## src/rtl/multicycle_ctrl24.sv

```systemverilog
// -----------------------------------------------------------------------------
// multicycle_ctrl24
//   Control unit for a small multi-cycle 24-bit core. Holds the instruction
//   register and sequences FETCH -> DECODE -> EXEC -> (MEM) -> (WB) -> FETCH,
//   driving ALU, register-file, data-memory and PC control strobes.
//
//   Optional feature macro: ILLEGAL_TRAP_EN
//     defined   : opcodes 8..E stop the core (HALT) with illegal=1
//     undefined : opcodes 8..E execute as a NOP and illegal is tied to 0
//
// Ports
//   clk, rst            clock, asynchronous active-high reset
//   instr_valid, instr  instruction word offered by instruction memory
//   instr_ready         word on instr is accepted this cycle (FETCH)
//   alu_z               ALU zero flag, used by BEQZ
//   mem_ack             data memory finished the current request
//   alu_op, alu_src_imm ALU operation and operand-B select
//   imm_out, br_offset  zero-extended imm8 / sign-extended imm8
//   rd/rs/rt_addr       register-file addresses taken from IR
//   reg_we, wb_sel_mem  register write strobe and write-data source
//   mem_req, mem_we     data-memory request and write qualifier
//   pc_en, pc_branch    PC advance and branch select
//   halted, illegal     core stopped / stopped on an illegal opcode
// -----------------------------------------------------------------------------
module multicycle_ctrl24 (
    input  logic        clk,
    input  logic        rst,
    input  logic        instr_valid,
    input  logic [23:0] instr,
    output logic        instr_ready,
    input  logic        alu_z,
    input  logic        mem_ack,
    output logic [2:0]  alu_op,
    output logic        alu_src_imm,
    output logic [23:0] imm_out,
    output logic [23:0] br_offset,
    output logic [3:0]  rd_addr,
    output logic [3:0]  rs_addr,
    output logic [3:0]  rt_addr,
    output logic        reg_we,
    output logic        wb_sel_mem,
    output logic        mem_req,
    output logic        mem_we,
    output logic        pc_en,
    output logic        pc_branch,
    output logic        halted,
    output logic        illegal
);

    typedef enum logic [2:0] {
        S_FETCH  = 3'd0,
        S_DECODE = 3'd1,
        S_EXEC   = 3'd2,
        S_MEM    = 3'd3,
        S_WB     = 3'd4,
        S_HALT   = 3'd5
    } state_e;

    typedef enum logic [3:0] {
        OP_ADD   = 4'h0,
        OP_MUL   = 4'h1,
        OP_LI    = 4'h2,
        OP_LOAD  = 4'h3,
        OP_STORE = 4'h4,
        OP_ORI   = 4'h5,
        OP_LUI   = 4'h6,
        OP_BEQZ  = 4'h7,
        OP_HALT  = 4'hF
    } op_e;

    localparam logic [2:0] ALU_ADD   = 3'b000;
    localparam logic [2:0] ALU_MUL   = 3'b001;
    localparam logic [2:0] ALU_PASSB = 3'b010;
    localparam logic [2:0] ALU_ADDR  = 3'b011;
    localparam logic [2:0] ALU_OR    = 3'b100;
    localparam logic [2:0] ALU_SHL8  = 3'b101;

    state_e      state_q, state_d;
    logic [23:0] ir_q, ir_d;

    logic [3:0]  opcode;
    logic        op_illegal;

    assign opcode = ir_q[23:20];
    // 8..E: top bit set but not the all-ones HALT encoding
    assign op_illegal = ir_q[23] && (ir_q[23:20] != 4'hF);

    // ---------------------------------------------------------------- state
    always_ff @(posedge clk or posedge rst) begin
        if (rst) begin
            state_q <= S_FETCH;
            ir_q    <= '0;
        end else begin
            state_q <= state_d;
            ir_q    <= ir_d;
        end
    end

    // ----------------------------------------------------------- next state
    always_comb begin
        state_d = state_q;
        ir_d    = ir_q;
        case (state_q)
            S_FETCH: begin
                if (instr_valid) begin
                    ir_d    = instr;
                    state_d = S_DECODE;
                end
            end
            S_DECODE: begin
                if (opcode == OP_HALT) begin
                    state_d = S_HALT;
                end else if (op_illegal) begin
`ifdef ILLEGAL_TRAP_EN
                    state_d = S_HALT;
`else
                    state_d = S_FETCH;
`endif
                end else begin
                    state_d = S_EXEC;
                end
            end
            S_EXEC: begin
                case (opcode)
                    OP_LOAD, OP_STORE: state_d = S_MEM;
                    OP_BEQZ:           state_d = S_FETCH;
                    default:           state_d = S_WB;
                endcase
            end
            S_MEM: begin
                if (mem_ack) begin
                    state_d = (opcode == OP_LOAD) ? S_WB : S_FETCH;
                end
            end
            S_WB:    state_d = S_FETCH;
            S_HALT:  state_d = S_HALT;
            default: state_d = S_FETCH;
        endcase
    end

    // -------------------------------------------------------------- outputs
    // Field outputs follow IR in every state; rt is zeroed only for BEQZ in
    // EXEC so operand B reads R0 and alu_z reflects R[rs] == 0.
    assign rd_addr   = ir_q[19:16];
    assign rs_addr   = ir_q[15:12];
    assign rt_addr   = (state_q == S_EXEC && opcode == OP_BEQZ) ? 4'd0 : ir_q[11:8];
    assign imm_out   = {16'd0, ir_q[7:0]};
    assign br_offset = {{16{ir_q[7]}}, ir_q[7:0]};

    always_comb begin
        instr_ready = 1'b0;
        alu_op      = ALU_ADD;
        alu_src_imm = 1'b0;
        reg_we      = 1'b0;
        wb_sel_mem  = 1'b0;
        mem_req     = 1'b0;
        mem_we      = 1'b0;
        pc_en       = 1'b0;
        pc_branch   = 1'b0;
        halted      = 1'b0;
        case (state_q)
            S_FETCH: instr_ready = 1'b1;
            S_DECODE: begin
`ifndef ILLEGAL_TRAP_EN
                // illegal opcode retires here as a NOP
                pc_en = op_illegal;
`endif
            end
            S_EXEC: begin
                case (opcode)
                    OP_ADD:   alu_op = ALU_ADD;
                    OP_MUL:   alu_op = ALU_MUL;
                    OP_LI:    begin alu_op = ALU_PASSB; alu_src_imm = 1'b1; end
                    OP_LOAD,
                    OP_STORE: begin alu_op = ALU_ADDR;  alu_src_imm = 1'b1; end
                    OP_ORI:   begin alu_op = ALU_OR;    alu_src_imm = 1'b1; end
                    OP_LUI:   begin alu_op = ALU_SHL8;  alu_src_imm = 1'b1; end
                    OP_BEQZ:  begin
                        alu_op    = ALU_ADD;
                        pc_en     = 1'b1;
                        pc_branch = alu_z;
                    end
                    default:  alu_op = ALU_ADD;
                endcase
            end
            S_MEM: begin
                mem_req = 1'b1;
                mem_we  = (opcode == OP_STORE);
                // a store retires in the cycle its ack arrives
                pc_en   = (opcode == OP_STORE) && mem_ack;
            end
            S_WB: begin
                reg_we     = 1'b1;
                wb_sel_mem = (opcode == OP_LOAD);
                pc_en      = 1'b1;
            end
            S_HALT:  halted = 1'b1;
            default: ;
        endcase
    end

`ifdef ILLEGAL_TRAP_EN
    assign illegal = (state_q == S_HALT) && op_illegal;
`else
    assign illegal = 1'b0;
`endif

endmodule
```

## config.mk

```make
export PLATFORM = ihp-sg13g2
export DESIGN_NAME = multicycle_ctrl24
export DESIGN_NICKNAME = d
export VERILOG_FILES = /design/src/rtl/multicycle_ctrl24.sv
export SDC_FILE = /design/constraint.sdc
export NUM_CORES = 1
export LEC_CHECK = 0
export ABC_AREA = 1
export BUFFER_PORTS_ARGS = -buffer_cell sg13g2_buf_2
export CAP_MARGIN = 20
export CELL_PAD_IN_SITES_DETAIL_PLACEMENT = 0
export CELL_PAD_IN_SITES_GLOBAL_PLACEMENT = 2
export CORE_MARGIN = 20
export CORE_UTILIZATION = 25
export CTS_CLUSTER_DIAMETER = 80
export DETAILED_ROUTE_END_ITERATION = 6
export GPL_TIMING_DRIVEN = 0
export HOLD_SLACK_MARGIN = 0.08
export PLACE_DENSITY_LB_ADDON = 0.1
export SLEW_MARGIN = 25
export SYNTH_ARGS = -nofsm -noshare
export SYNTH_HDL_FRONTEND = slang
export SYNTH_SLANG_ARGS = --single-unit
```

## constraint.sdc

```tcl
create_clock -name clk -period 1.2 [get_ports clk]
set_clock_uncertainty 0.2 [all_clocks]
set_input_delay 0.12 -clock clk [delete_from_list [all_inputs] [get_ports clk]]
set_output_delay 0.12 -clock clk [all_outputs]
set_load 0.01 [all_outputs]
```

### Yosys cells after proc, flatten, opt, wreduce, memory -nomap -nowiden

Index checks and enable logic that the tools add are counted.

* muxes and demuxes: 22
* reductions and logical operators: 8
* equal/unequal tests: 16

Operators by type and width (number)
* $pmux 3 s5: 2
* $eq 4x3->1 const B: 4
* $mux 3: 5
* $mux 1: 11
* $eq 4x2->1 const B: 2
* $eq 3x2->1 const B: 2
* $eq 3x3->1 const B: 2
* $pmux 3 s2: 1
* $reduce_or 5->1: 1
* $eq 4x1->1 const B: 1
* $eq 4x4->1 const B: 1
* $mux 4: 1
* $ne 2x2->1 const B: 2
* $ne 4x4->1 const B: 1
* $pmux 1 s4: 1
* $reduce_and 2->1: 2
* $eq 3x1->1 const B: 1
* $logic_and 1x1->1: 3
* $logic_not 3->1: 1
* $mux 2: 1
* $reduce_or 2->1: 1

* input bits: 29
* word-level logic and storage cells: 48
* register bits: 27
* output and inout bits: 73

### Logic depth before layout (Yosys ltp)

Gate-level depths: netlist of run 1.

* depth in word-level cells: 5
* mapped depth: 7
* gate-level depth less buffers: 7

### Worst setup path before layout of run 1

Ideal clock, no wire load.

* path type: flip-flop to output port
* start point: register state_q[0]
* end point: output pc_en
* data required time: 0.880 ns
* path buffers: 0
* arrival time: 0.770 ns
* cell stages (with the launch flop): 7
* path slack: 0.110 ns
* path through: dfrbpq_1 inv_1 nor3_1 inv_1 nor2_1 nand2_1 nand3_1

* word-level cells in the longest chain between the ends: 2
* elaborated cells on any way between the ends: 5
* classes of those cells: eq/ne (4); mux (1)

Ends and longest elaborated chain
* start, declared: line 78 `state_e state_q, state_d;`
* start signal, assigned: line 94 `state_q <= state_d;`
* $eq 3x3->1 (tied with other cells): line 161 `case (state_q)`
* $pmux 1 s4 (*): line 161
* end, declared: line 44 `output logic pc_en,`

Every way passes the cells marked *; elsewhere a longest branch is shown, timed or not.

### Worst setup path after layout of run 1

* start point: register ir_q[22]
* end point: output pc_branch

* word-level cells in the longest chain between the ends: 3

Ends and longest elaborated chain
* start, declared: line 79 `logic [23:0] ir_q, ir_d;`
* start signal, assigned: line 95 `ir_q <= ir_d;`
* $eq 4x3->1: line 170 `case (opcode)`
* $mux 1: line 170
* $mux 1: line 161
* end, declared: line 45 `output logic pc_branch,`

Every way passes these cells.

==> run summary, run 1 <==
RSZ-0062 raised after global routing -> yes
r2r worst-path depth -> 9
Max-cap violations -> 0
Core Area -> 10700 um2
number of vias per cell -> 4.25
post-synth cell types -> 20
first-pass GRT wire length -> 11.7 mm
final hold viol count -> 0
largest net degree at the start of global routing -> 9
root buffer cell -> buf_4
Die Y -> 145 um
Cell Area, Synth -> 2770 um2
Syn. warnings -> 1
crit end category -> primary output
P_leak -> 0.402 uW
Critical Path RT -> 0.88 ns
antenna-violating nets left -> 0
Setup-failing EPs final -> 11
Slew Viols, Final -> 0
reg2reg start -> state_q[1]$_DFFE_PP0P_
critical path fanouts, max -> 4
Post-Layout Cell Count -> 366
fin crit share -> 111%
Worst-Skew Late Latency -> 0.19 ns
Clock Tree Buf Depth -> 2
FF-to-FF End -> ir_q[4]$_DFFE_PP0P_
Nets -> 396
Mapped Cells -> 193
outcome -> complete, but fails checks
worst-margin pin slew -> 0.224 ns
placed cells -> 304
part of the power in registers -> 42.4%
placed inst area -> 3730 um2
Design Power -> 4650 uW
TAP cells -> 0
total clock sinks -> 27
Final WS setup -> -0.126 ns
gr usage total -> 5.02%
max_slew headroom -> 91.1%
sw frac -> 30.1%
WL final -> 7.74 mm
First-pass DRT Iterations -> 4
Final Critical Period -> 1.33 ns
die span in x -> 145 um
PortBufs -> 84
sequential element share of the synthesized area -> 47.8%
Starting Density -> 25.9%
vias in the first global route -> 1753
NetSw -> 1400 uW
H-tree depth -> 2
CTS tree -> built
CP Class -> flip-flop to primary output
Hold Crit Class -> flip-flop to flip-flop
Inserted Clock Buffers -> 5
internal power -> 3250 uW
initial antenna violation count -> 0
Clk pin slew, worst setup/hold paths -> 0.05 ns
Layout area overhead -> 70.4%
combinational power share -> 50.1%
max-fanout violation count -> 0
layout cell share with drive strength beyond 1 -> 39.6%
hold depth -> 2
DRC violations left -> 0
Rows -> 27
Antenna diodes -> 0
Seq cells post-synth -> 27
Worst EP arrival -> 1.01 ns
Final TNS setup -> -0.978 ns
GRT overflow -> 0
CP startpoint kind -> flip-flop
hold wc startpoint -> ir_q[9]$_DFFE_PP0P_
routed via count -> 1557
IR drop worst, VDD -> 6350 uV
Max Fclk -> 754 MHz
WL/cell -> 21.1 um
Power per Cell Area -> 985 nW/um2
Starting DRT DRC Count -> 24
I/O pin total -> 102
die area -> 21100 um2
GP Congestion -> 0.589
Worst Hold Path EP -> ir_q[9]$_DFFE_PP0P_
dpl hpwl -> 5.99 mm
worst reg-to-reg setup slack -> 0.02 ns
Mean Syn Cell Area -> 14.3 um2
Final Core Density -> 44.2%
Clock Power Share -> 7.5%
design area -> 4720 um2
failing checks -> negative setup slack
-- flip-flops by register name (all words and copies together) (netlist names) --
name     cells
ir_q        24
state_q      3
-- stage by stage --
stage,setup slack [ns],hold WS [ns]
after detailed placement,-0.0975,0.0858
after floorplan,0.110,0.0341
after global placement,-0.0989,0.0836
after CTS,-0.131,0.112
after global routing,-0.208,0.125
final,-0.126,0.109
-- logic make-up (layout without fill, tap and decap cells) --
logic type / after synthesis / in the layout / share of synthesized area (%)
AO/OA/AOI/OAI: 13 / 13 / 4.26
buffers and inverters: 80 / 237 / 20.4
flip-flops: 27 / 27 / 47.8
multiplexers: 17 / 17 / 11.1
other: 1 / 17 / 0.262
AND/OR/NAND/NOR: 55 / 55 / 16.2
-- worst max-delay path: stages (launching register included) --
cell and delay, ns:
dfrbpq_2 0.20, inv_4 0.03, nor2_2 0.08, inv_2 0.06, nor3_2 0.10, buf_2 0.12
buf_1 0.07, and2_1 0.08, buf_2 0.08
-- timing repair --
item,4_1_cts,5_1_grt
setup buffers,19,29
hold buffers,26,0
gates resized for setup,31,26
endpoints found under the hold margin,27,0
setup endpoints to repair,29,40
pin swaps,8,9
-- Yosys cell counts --
cell type | number | area share, %
tielo | 1 | 0.26
buf_2 | 1 | 0.33
nand3_1 | 7 | 2.3
nand2b_1 | 2 | 0.66
inv_2 | 2 | 0.52
nand2_2 | 2 | 0.79
nor2_2 | 1 | 0.39
nor2_1 | 25 | 6.6
inv_1 | 18 | 3.5
dfrbpq_1 | 27 | 48
mux2_1 | 17 | 11
buf_1 | 57 | 15
o21ai_1 | 1 | 0.33
a21oi_1 | 12 | 3.9
nor3_2 | 1 | 0.59
nor2b_1 | 3 | 0.98
nand2_1 | 10 | 2.6
and2_1 | 1 | 0.33
nor3_1 | 3 | 0.98
buf_4 | 2 | 1.0
-- layer usage --
metal / wire length [um] / track usage, % / share of wire (%)
Metal5: 0 / 0 / 0
Metal4: 46 / 0 / 0.59
Metal3: 3680 / 8.66 / 47
Metal2: 4020 / 11.7 / 52
-- final cells by class --
type                    count  area [um2]
multi-input cells          85         956
clock buffers               5        72.6
inverters                  20         138
flip-flops and latches     27        1330
fillers                   688        5960
plain buffers              60         470
clock inverters             1        5.44
repair buffers            151        1620
tie cells                  17         123
-- how the worst max path moves through the flow --
stage                                start                    to  slack, ns
floorplan           state_q[0]$_DFFE_PP0P_                 pc_en       0.11
global placement                       rst  ir_q[10]$_DFFE_PP0P_       -0.1
detailed placement  state_q[1]$_DFFE_PP0P_  ir_q[18]$_DFFE_PP0P_       -0.1
CTS                 state_q[1]$_DFFE_PP0P_                 pc_en      -0.13
global route        state_q[1]$_DFFE_PP0P_             pc_branch      -0.21
finish                ir_q[22]$_DFFE_PP0P_             pc_branch      -0.13
-- layout by cell type (no fill, tap or decap) --
master / count
o21ai_1: 1
nand3_1: 7
inv_4: 1
nand2_2: 6
nor3_1: 1
dfrbpq_2: 5
inv_8: 1
a21oi_2: 3
tielo: 17
nor2_1: 15
and2_1: 1
buf_4: 7
nand2_1: 6
inv_1: 13
a21oi_1: 9
buf_8: 6
buf_2: 95
dfrbpq_1: 22
buf_16: 1
nor2_2: 11
inv_2: 6
nor2b_1: 3
dlygate4sd3_1: 26
mux2_1: 17
nand2b_1: 2
nor3_2: 3
buf_1: 81
-- power groups by stage --
| stage | Clock, uW | Combinational [uW] | Sequential, uW |
|---|---|---|---|
| detailed placement | 0 | 1930 | 1960 |
| global placement | 0 | 1870 | 2000 |
| CTS | 360 | 2190 | 1960 |
| finish | 349 | 2330 | 1970 |
| floorplan | 0 | 1090 | 1940 |
| global route | 389 | 2560 | 2010 |
No activity file was read; power rests on OpenSTA's default activity.
==> run 2, diff against run 1 <==
--- a/config.mk
+++ b/config.mk
@@ -5,13 +5,12 @@
 export SDC_FILE = /design/constraint.sdc
 export NUM_CORES = 1
 export LEC_CHECK = 0
-export ABC_AREA = 1
 export BUFFER_PORTS_ARGS = -buffer_cell sg13g2_buf_2
 export CAP_MARGIN = 20
 export CELL_PAD_IN_SITES_DETAIL_PLACEMENT = 0
 export CELL_PAD_IN_SITES_GLOBAL_PLACEMENT = 2
 export CORE_MARGIN = 20
-export CORE_UTILIZATION = 25
+export CORE_UTILIZATION = 30
 export CTS_CLUSTER_DIAMETER = 80
 export DETAILED_ROUTE_END_ITERATION = 6
 export GPL_TIMING_DRIVEN = 0
==> constraint.sdc (replaced) <==
create_clock -name clk -period 1.68 [get_ports clk]
set_clock_uncertainty 0.2 [all_clocks]
set_input_delay 0.168 -clock clk [delete_from_list [all_inputs] [get_ports clk]]
set_output_delay 0.168 -clock clk [all_outputs]
set_load 0.01 [all_outputs]
==> run summary, run 2 <==
fin crit share -> 93.8%
Hold Crit Class -> primary input to flip-flop
sw frac -> 29.3% (-0.82 points)
PortBufs -> 84 (unchanged)
Layout area overhead -> 49.8%
CTS tree -> built
Worst-Skew Late Latency -> 0.19 ns (about the same)
TAP cells -> 0 (unchanged)
post-synth cell types -> 25 (+25%)
Final TNS setup -> 0 ns (+0.978 ns)
Clk pin slew, worst setup/hold paths -> 0.05 ns (about the same)
Cell Area, Synth -> 2970 um2 (+7.4%)
Main synth FF type -> dfrbpq_1
routed via count -> 1440 (-7.5%)
Synth area leaders -> dfrbpq_1 44%, mux2_1 16%, buf_1 14%
Starting Density -> 31.7% (+5.7 points)
max_slew headroom -> 90.6% (-0.49 points)
number of vias per cell -> 4.44 (+4.5%)
layout cell share with drive strength beyond 1 -> 34.0% (-5.7 points)
WL/cell -> 22.5 um (+6.7%)
sequential element share of the synthesized area -> 44.5% (-3.3 points)
Nets -> 354 (-11%)
Setup-failing EPs final -> 0 (-11)
Setup Slack @ Placement -> 0.0805 ns (+0.178 ns)
combinational power share -> 51.1% (+1.0 points)
Max-cap violations -> 0 (unchanged)
Largest register FFs -> 24 (unchanged)
Core Area -> 9390 um2 (-12%)
most frequent cells in the layout -> 85 x buf_2, 68 x buf_1, 26 x mux2_1, 26 x dfrbpq_1, 25 x dlygate4sd3_1
die area -> 19500 um2 (-7.7%)
part of the power in registers -> 41.8% (-0.6 points)
Final WS setup -> 0.105 ns (+0.231 ns)
Syn. warnings -> 1 (unchanged)
root buffer cell -> buf_4
Commonest cells post-synth -> 57 x buf_1, 27 x dfrbpq_1, 26 x mux2_1, 8 x nor3_1
worst-margin pin slew -> 0.236 ns (+0.0122 ns)
Design Power -> 3410 uW (-27%)
internal power -> 2410 uW (-26%)
vias in the first global route -> 1587 (-9.5%)
Power per Cell Area -> 766 nW/um2 (-22%)
fillers -> 590 (-14%)
Seq cells post-synth -> 27 (unchanged)
Final Critical Period -> 1.58 ns
RSZ-0062 raised after global routing -> no
H-tree depth -> 2 (unchanged)
Antenna diodes -> 0 (unchanged)
GP Congestion -> 0.554 (-5.9%)
Worst EP arrival -> 1.21 ns (+0.20 ns)
P_leak -> 0.338 uW (-16%)
WL final -> 7.31 mm (-5.6%)
Clock Tree Buf Depth -> 2 (unchanged)
first-pass GRT wire length -> 10.9 mm (-7.5%)
Largest regs -> ir_q x24, state_q x3
critical path fanouts, max -> 8 (+4)
commonest non-fill, non-tap cell in the layout -> buf_2
outcome -> complete, no violations
initial antenna violation count -> 0 (unchanged)
I/O pin total -> 102 (unchanged)
largest reg by FF count -> ir_q
gr usage total -> 5.12% (+0.11 points)
Mapped Cells -> 179 (-7.3%)
total clock sinks -> 27 (unchanged)
NetSw -> 999 uW (-29%)
Inserted Clock Buffers -> 5 (unchanged)
largest net degree at the start of global routing -> 9 (unchanged)
First-pass DRT Iterations -> 4 (unchanged)
most common cell in the netlist -> buf_1
Critical Path RT -> 1.31 ns (+0.43 ns)
CP startpoint kind -> flip-flop
CP Class -> flip-flop to primary output
max-fanout violation count -> 0 (unchanged)
final hold viol count -> 0 (unchanged)
Synth area leader -> dfrbpq_1
Mean Syn Cell Area -> 16.6 um2 (+16%)
Clock Power Share -> 7.1% (-0.4 points)
DRC violations left -> 0 (unchanged)
dpl hpwl -> 5.88 mm (-1.8%)
die span in x -> 140 um (-3.9%)
Die Y -> 140 um (-3.9%)
antenna-violating nets left -> 0 (unchanged)
Synth top area share -> 44.5% (-3.3 points)
Max Fclk -> 635 MHz
GRT overflow -> 0 (unchanged)
crit end category -> primary output
Post-Layout Cell Count -> 324 (-11%)
Starting DRT DRC Count -> 54 (+130%)
IR drop worst, VDD -> 4700 uV (-26%)
Slew Viols, Final -> 0 (unchanged)
Rows -> 25 (-7.4%)
placed cells -> 292 (-3.9%)
run 2: cell types whose count changed after synthesis, moves of 3 or more:
cell / before / now
buf_8: 0 / 5
a21oi_1: 12 / 6
mux2_1: 17 / 26
or2_1: 0 / 3
nand2_1: 10 / 2
inv_1: 18 / 6
o21ai_1: 1 / 7
nor3_1: 3 / 8
nor2_1: 25 / 5
and2_1: 1 / 7
nand3_1: 7 / 0
run 2: through the flow:
stage	area (um2)	hold slack, ns	utilization [%]
after floorplan	3090	0.0970	-
after global placement	3850	0.107	41.0
after detailed placement	3950	0.110	42.0
after CTS	4470	0.0948	47.7
after global routing	4450	0.102	47.4
final	4450	0.109	47.4
run 2: final timing paths:
check,start,endpoint,slack [ns],cells after the start
max,ir_q[23]$_DFFE_PP0P_,pc_en,0.10,8
min,mem_ack,state_q[2]$_DFFE_PP0P_,0.11,4
max reg2reg,state_q[0]$_DFFE_PP0P_,ir_q[15]$_DFFE_PP0P_,0.21,7
min reg2reg,ir_q[10]$_DFFE_PP0P_,ir_q[10]$_DFFE_PP0P_,0.12,1
max in group asynchronous,rst,ir_q[10]$_DFFE_PP0P_,0.57,5
min in group asynchronous,rst,state_q[2]$_DFFE_PP0P_,0.16,3
run 2: power by group through the flow:
stage	clock network, uW	registers [uW]	logic (uW)
2_1_floorplan	0	1430	1070
3_3_place_gp	0	1460	1670
3_5_place_dp	0	1440	1720
4_1_cts	256	1430	1780
5_1_grt	277	1460	1910
6_report	243	1430	1740
run 2: cell type report:
cell class	count	area (um2)	share of cell area [%]
Sequential cell	27	1320	29.7
Timing Repair Buffer	124	1320	29.7
Multi-Input combinational cell	81	1030	23.1
Buffer	63	546	12.3
Tie cell	17	123	2.77
Clock buffer	5	72.6	1.63
Inverter	6	34.5	0.774
Clock inverter	1	5.44	0.122
run 2: critical path, stage by stage (launching register included):
cell      delay, ns
dfrbpq_1       0.19
buf_8          0.07
buf_1          0.13
nand2b_1       0.18
nor3_2         0.14
buf_8          0.11
a21oi_1        0.03
o21ai_1        0.05
buf_2          0.10
run 2: cell families (layout without fill, tap and decap cells):
| logic type | after synthesis | after routing | synth area share [%] |
|---|---|---|---|
| AOI/OAI and AO/OA | 14 | 14 | 4.45 |
| buffers and inverters | 70 | 199 | 21.0 |
| other | 1 | 17 | 0.244 |
| DFF | 27 | 27 | 44.5 |
| xor gates and xnor gates | 1 | 1 | 0.488 |
| and+or+nand+nor | 40 | 40 | 13.5 |
| muxes | 26 | 26 | 15.9 |
run 2: per-layer routing:
layer / wire, um / global-route usage (%)
Metal5: 0 / 0
Metal4: 0 / 0
Metal3: 3490 / 8.56
Metal2: 3820 / 12.4
run 2: timing repair:
item	in CTS	in global routing
setup endpoints to repair	7	7
hold endpoints to repair	26	0
pin swaps	1	1
resized for setup	3	6
hold buffers	25	0
setup buffers	2	0
==> run 3, diff against run 2 <==
--- a/config.mk
+++ b/config.mk
@@ -10,7 +10,7 @@
 export CELL_PAD_IN_SITES_DETAIL_PLACEMENT = 0
 export CELL_PAD_IN_SITES_GLOBAL_PLACEMENT = 2
 export CORE_MARGIN = 20
-export CORE_UTILIZATION = 30
+export CORE_UTILIZATION = 25
 export CTS_CLUSTER_DIAMETER = 80
 export DETAILED_ROUTE_END_ITERATION = 6
 export GPL_TIMING_DRIVEN = 0
==> run summary, run 3 (synthesis gave the netlist of run 2 again) <==
outcome -> complete, no violations
dpl hpwl -> 6.00 mm (+2.2%)
most frequent cells in the layout -> 85 x buf_2, 74 x buf_1, 26 x mux2_1, 26 x dfrbpq_1, 25 x dlygate4sd3_1
Nets -> 361 (+2.0%)
WL/cell -> 23.0 um (+1.9%)
Rows -> 28 (+12%)
routed via count -> 1465 (+1.7%)
Layout area overhead -> 53.0%
Max-cap violations -> 0 (unchanged)
WL final -> 7.60 mm (+4.1%)
FF+latch area -> 1320 um2 (unchanged)
Clock Tree Buf Depth -> 2 (unchanged)
max-fanout violation count -> 0 (unchanged)
critical path fanouts, max -> 8 (unchanged)
layout cell share with drive strength beyond 1 -> 33.8% (-0.11 points)
TAP cells -> 0 (unchanged)
Starting Density -> 25.9% (-5.8 points)
CP Class -> flip-flop to primary output
P_leak -> 0.461 uW (+36%)
multi-input logic area -> 1030 um2 (+0.53%)
DRC violations left -> 0 (unchanged)
Design Power -> 3480 uW (+1.9%)
die area -> 22200 um2 (+14%)
Largest register FFs -> 24 (unchanged)
Final Critical Period -> 1.60 ns (+0.0241 ns)
GP Congestion -> 0.559 (+0.94%)
Setup-failing EPs final -> 0 (unchanged)
die span in x -> 149 um (+6.8%)
Die Y -> 149 um (+6.8%)
Worst-Skew Late Latency -> 0.19 ns (about the same)
Max Fclk -> 625 MHz (-1.5%)
antenna-violating nets left -> 0 (unchanged)
fin crit share -> 95.2% (+1.4 points)
I/O pin total -> 102 (unchanged)
Hold Slack -> 0.102 ns (-0.00770 ns)
largest net degree at the start of global routing -> 9 (unchanged)
total clock sinks -> 27 (unchanged)
crit end category -> primary output
routed length on Metal2 -> 4.05 mm (+5.9%)
First-pass DRT Iterations -> 3 (-1)
largest reg by FF count -> ir_q
vias in the first global route -> 1617 (+1.9%)
gr usage total -> 4.53% (-0.60 points)
PortBufs -> 84 (unchanged)
max_slew headroom -> 90.8% (+0.20 points)
Worst EP arrival -> 1.23 ns (+0.02 ns)
Hold Crit Class -> primary input to flip-flop
initial antenna violation count -> 0 (unchanged)
H-tree depth -> 2 (unchanged)
Final Core Density -> 39.6% (-7.8 points)
routed wl Metal3 -> 3.56 mm (+2.0%)
Antenna diodes -> 0 (unchanged)
worst-margin pin slew -> 0.231 ns (-0.00502 ns)
Core Area -> 11500 um2 (+22%)
worst reg-to-reg setup slack -> 0.14 ns (-0.07 ns)
Largest regs -> ir_q x24, state_q x3
WL Metal4 -> 0 um (unchanged)
IR drop worst, VDD -> 7460 uV (+59%)
CTS tree -> built
Slew Viols, Final -> 0 (unchanged)
Critical Path RT -> 1.31 ns (about the same)
final hold viol count -> 0 (unchanged)
root buffer cell -> buf_4
number of vias per cell -> 4.43 (-0.42%)
Inserted Clock Buffers -> 5 (unchanged)
fillers -> 758 (+28%)
CP startpoint kind -> flip-flop
Power per Cell Area -> 765 nW/um2 (-0.21%)
Starting DRT DRC Count -> 41 (-24%)
Clk pin slew, worst setup/hold paths -> 0.05 ns (about the same)
commonest non-fill, non-tap cell in the layout -> buf_2
GRT overflow -> 0 (unchanged)
first-pass GRT wire length -> 11.0 mm (+1.3%)
==> run 3: cell types whose count changed in the layout (fill, tap and decap cells not counted) <==
cell      change
buf_1         +6
buf_16        +1
nand2b_1      -1
nand2b_2      +1
==> run 3: power by group <==
part	internal [uW]	switching, uW
registers	1310	119
clock network	112	133
logic	1030	768
==> run 3: worst paths after layout <==
check,from,to,cells past startpoint
setup / recovery,state_q[2]$_DFFE_PP0P_,rt_addr[3],9
hold / removal,mem_ack,state_q[2]$_DFFE_PP0P_,4
setup reg to reg,state_q[2]$_DFFE_PP0P_,state_q[2]$_DFFE_PP0P_,13
hold reg to reg,ir_q[10]$_DFFE_PP0P_,ir_q[10]$_DFFE_PP0P_,1
max in group asynchronous,rst,ir_q[12]$_DFFE_PP0P_,5
min in group asynchronous,rst,ir_q[7]$_DFFE_PP0P_,3
==> run 3: final cells by class <==
| class | count | share of cell area (%) |
|---|---|---|
| buffer | 64 | 13.0 |
| sequential | 27 | 29.1 |
| tie | 17 | 2.71 |
| clock buffer | 5 | 1.60 |
| inverter | 6 | 0.758 |
| multi-input combinational | 81 | 22.7 |
| clock inverter | 1 | 0.120 |
| timing repair buffer | 130 | 30.0 |
==> run 3: per-layer routing <==
layer	track usage [%]	part of all wire (%)
Metal2	11.1	53
Metal5	0	0
Metal4	0	0
Metal3	7.45	47
==> run 3: critical path, stage by stage, from the launching register on <==
cell and delay (ns):
dfrbpq_2 0.20, buf_16 0.08, buf_8 0.08, nand2b_2 0.12
nand2b_2 0.14, nor3_2 0.12, buf_8 0.11, buf_1 0.07
nor2b_1 0.03, buf_2 0.09
==> run 3: repair_timing <==
item / 4_1_cts / 5_1_grt
endpoints found under the setup margin: 7 / 7
gates resized for setup: 3 / 7
hold buffers: 25 / 0
pin swaps: 1 / 1
endpoints found under the hold margin: 26 / 0
setup buffers: 1 / 7
==> run 3: stage by stage <==
stage               TNS [ns]  instances  setup WS (ns)  area, um2
floorplan                  0        195          0.442       3090
global placement           0        279          0.223       3850
detailed placement         0        292         0.0716       3950
CTS                        0        324        0.00431       4460
global route        -0.00475        331       -0.00475       4550
finish                     0        331         0.0809       4550
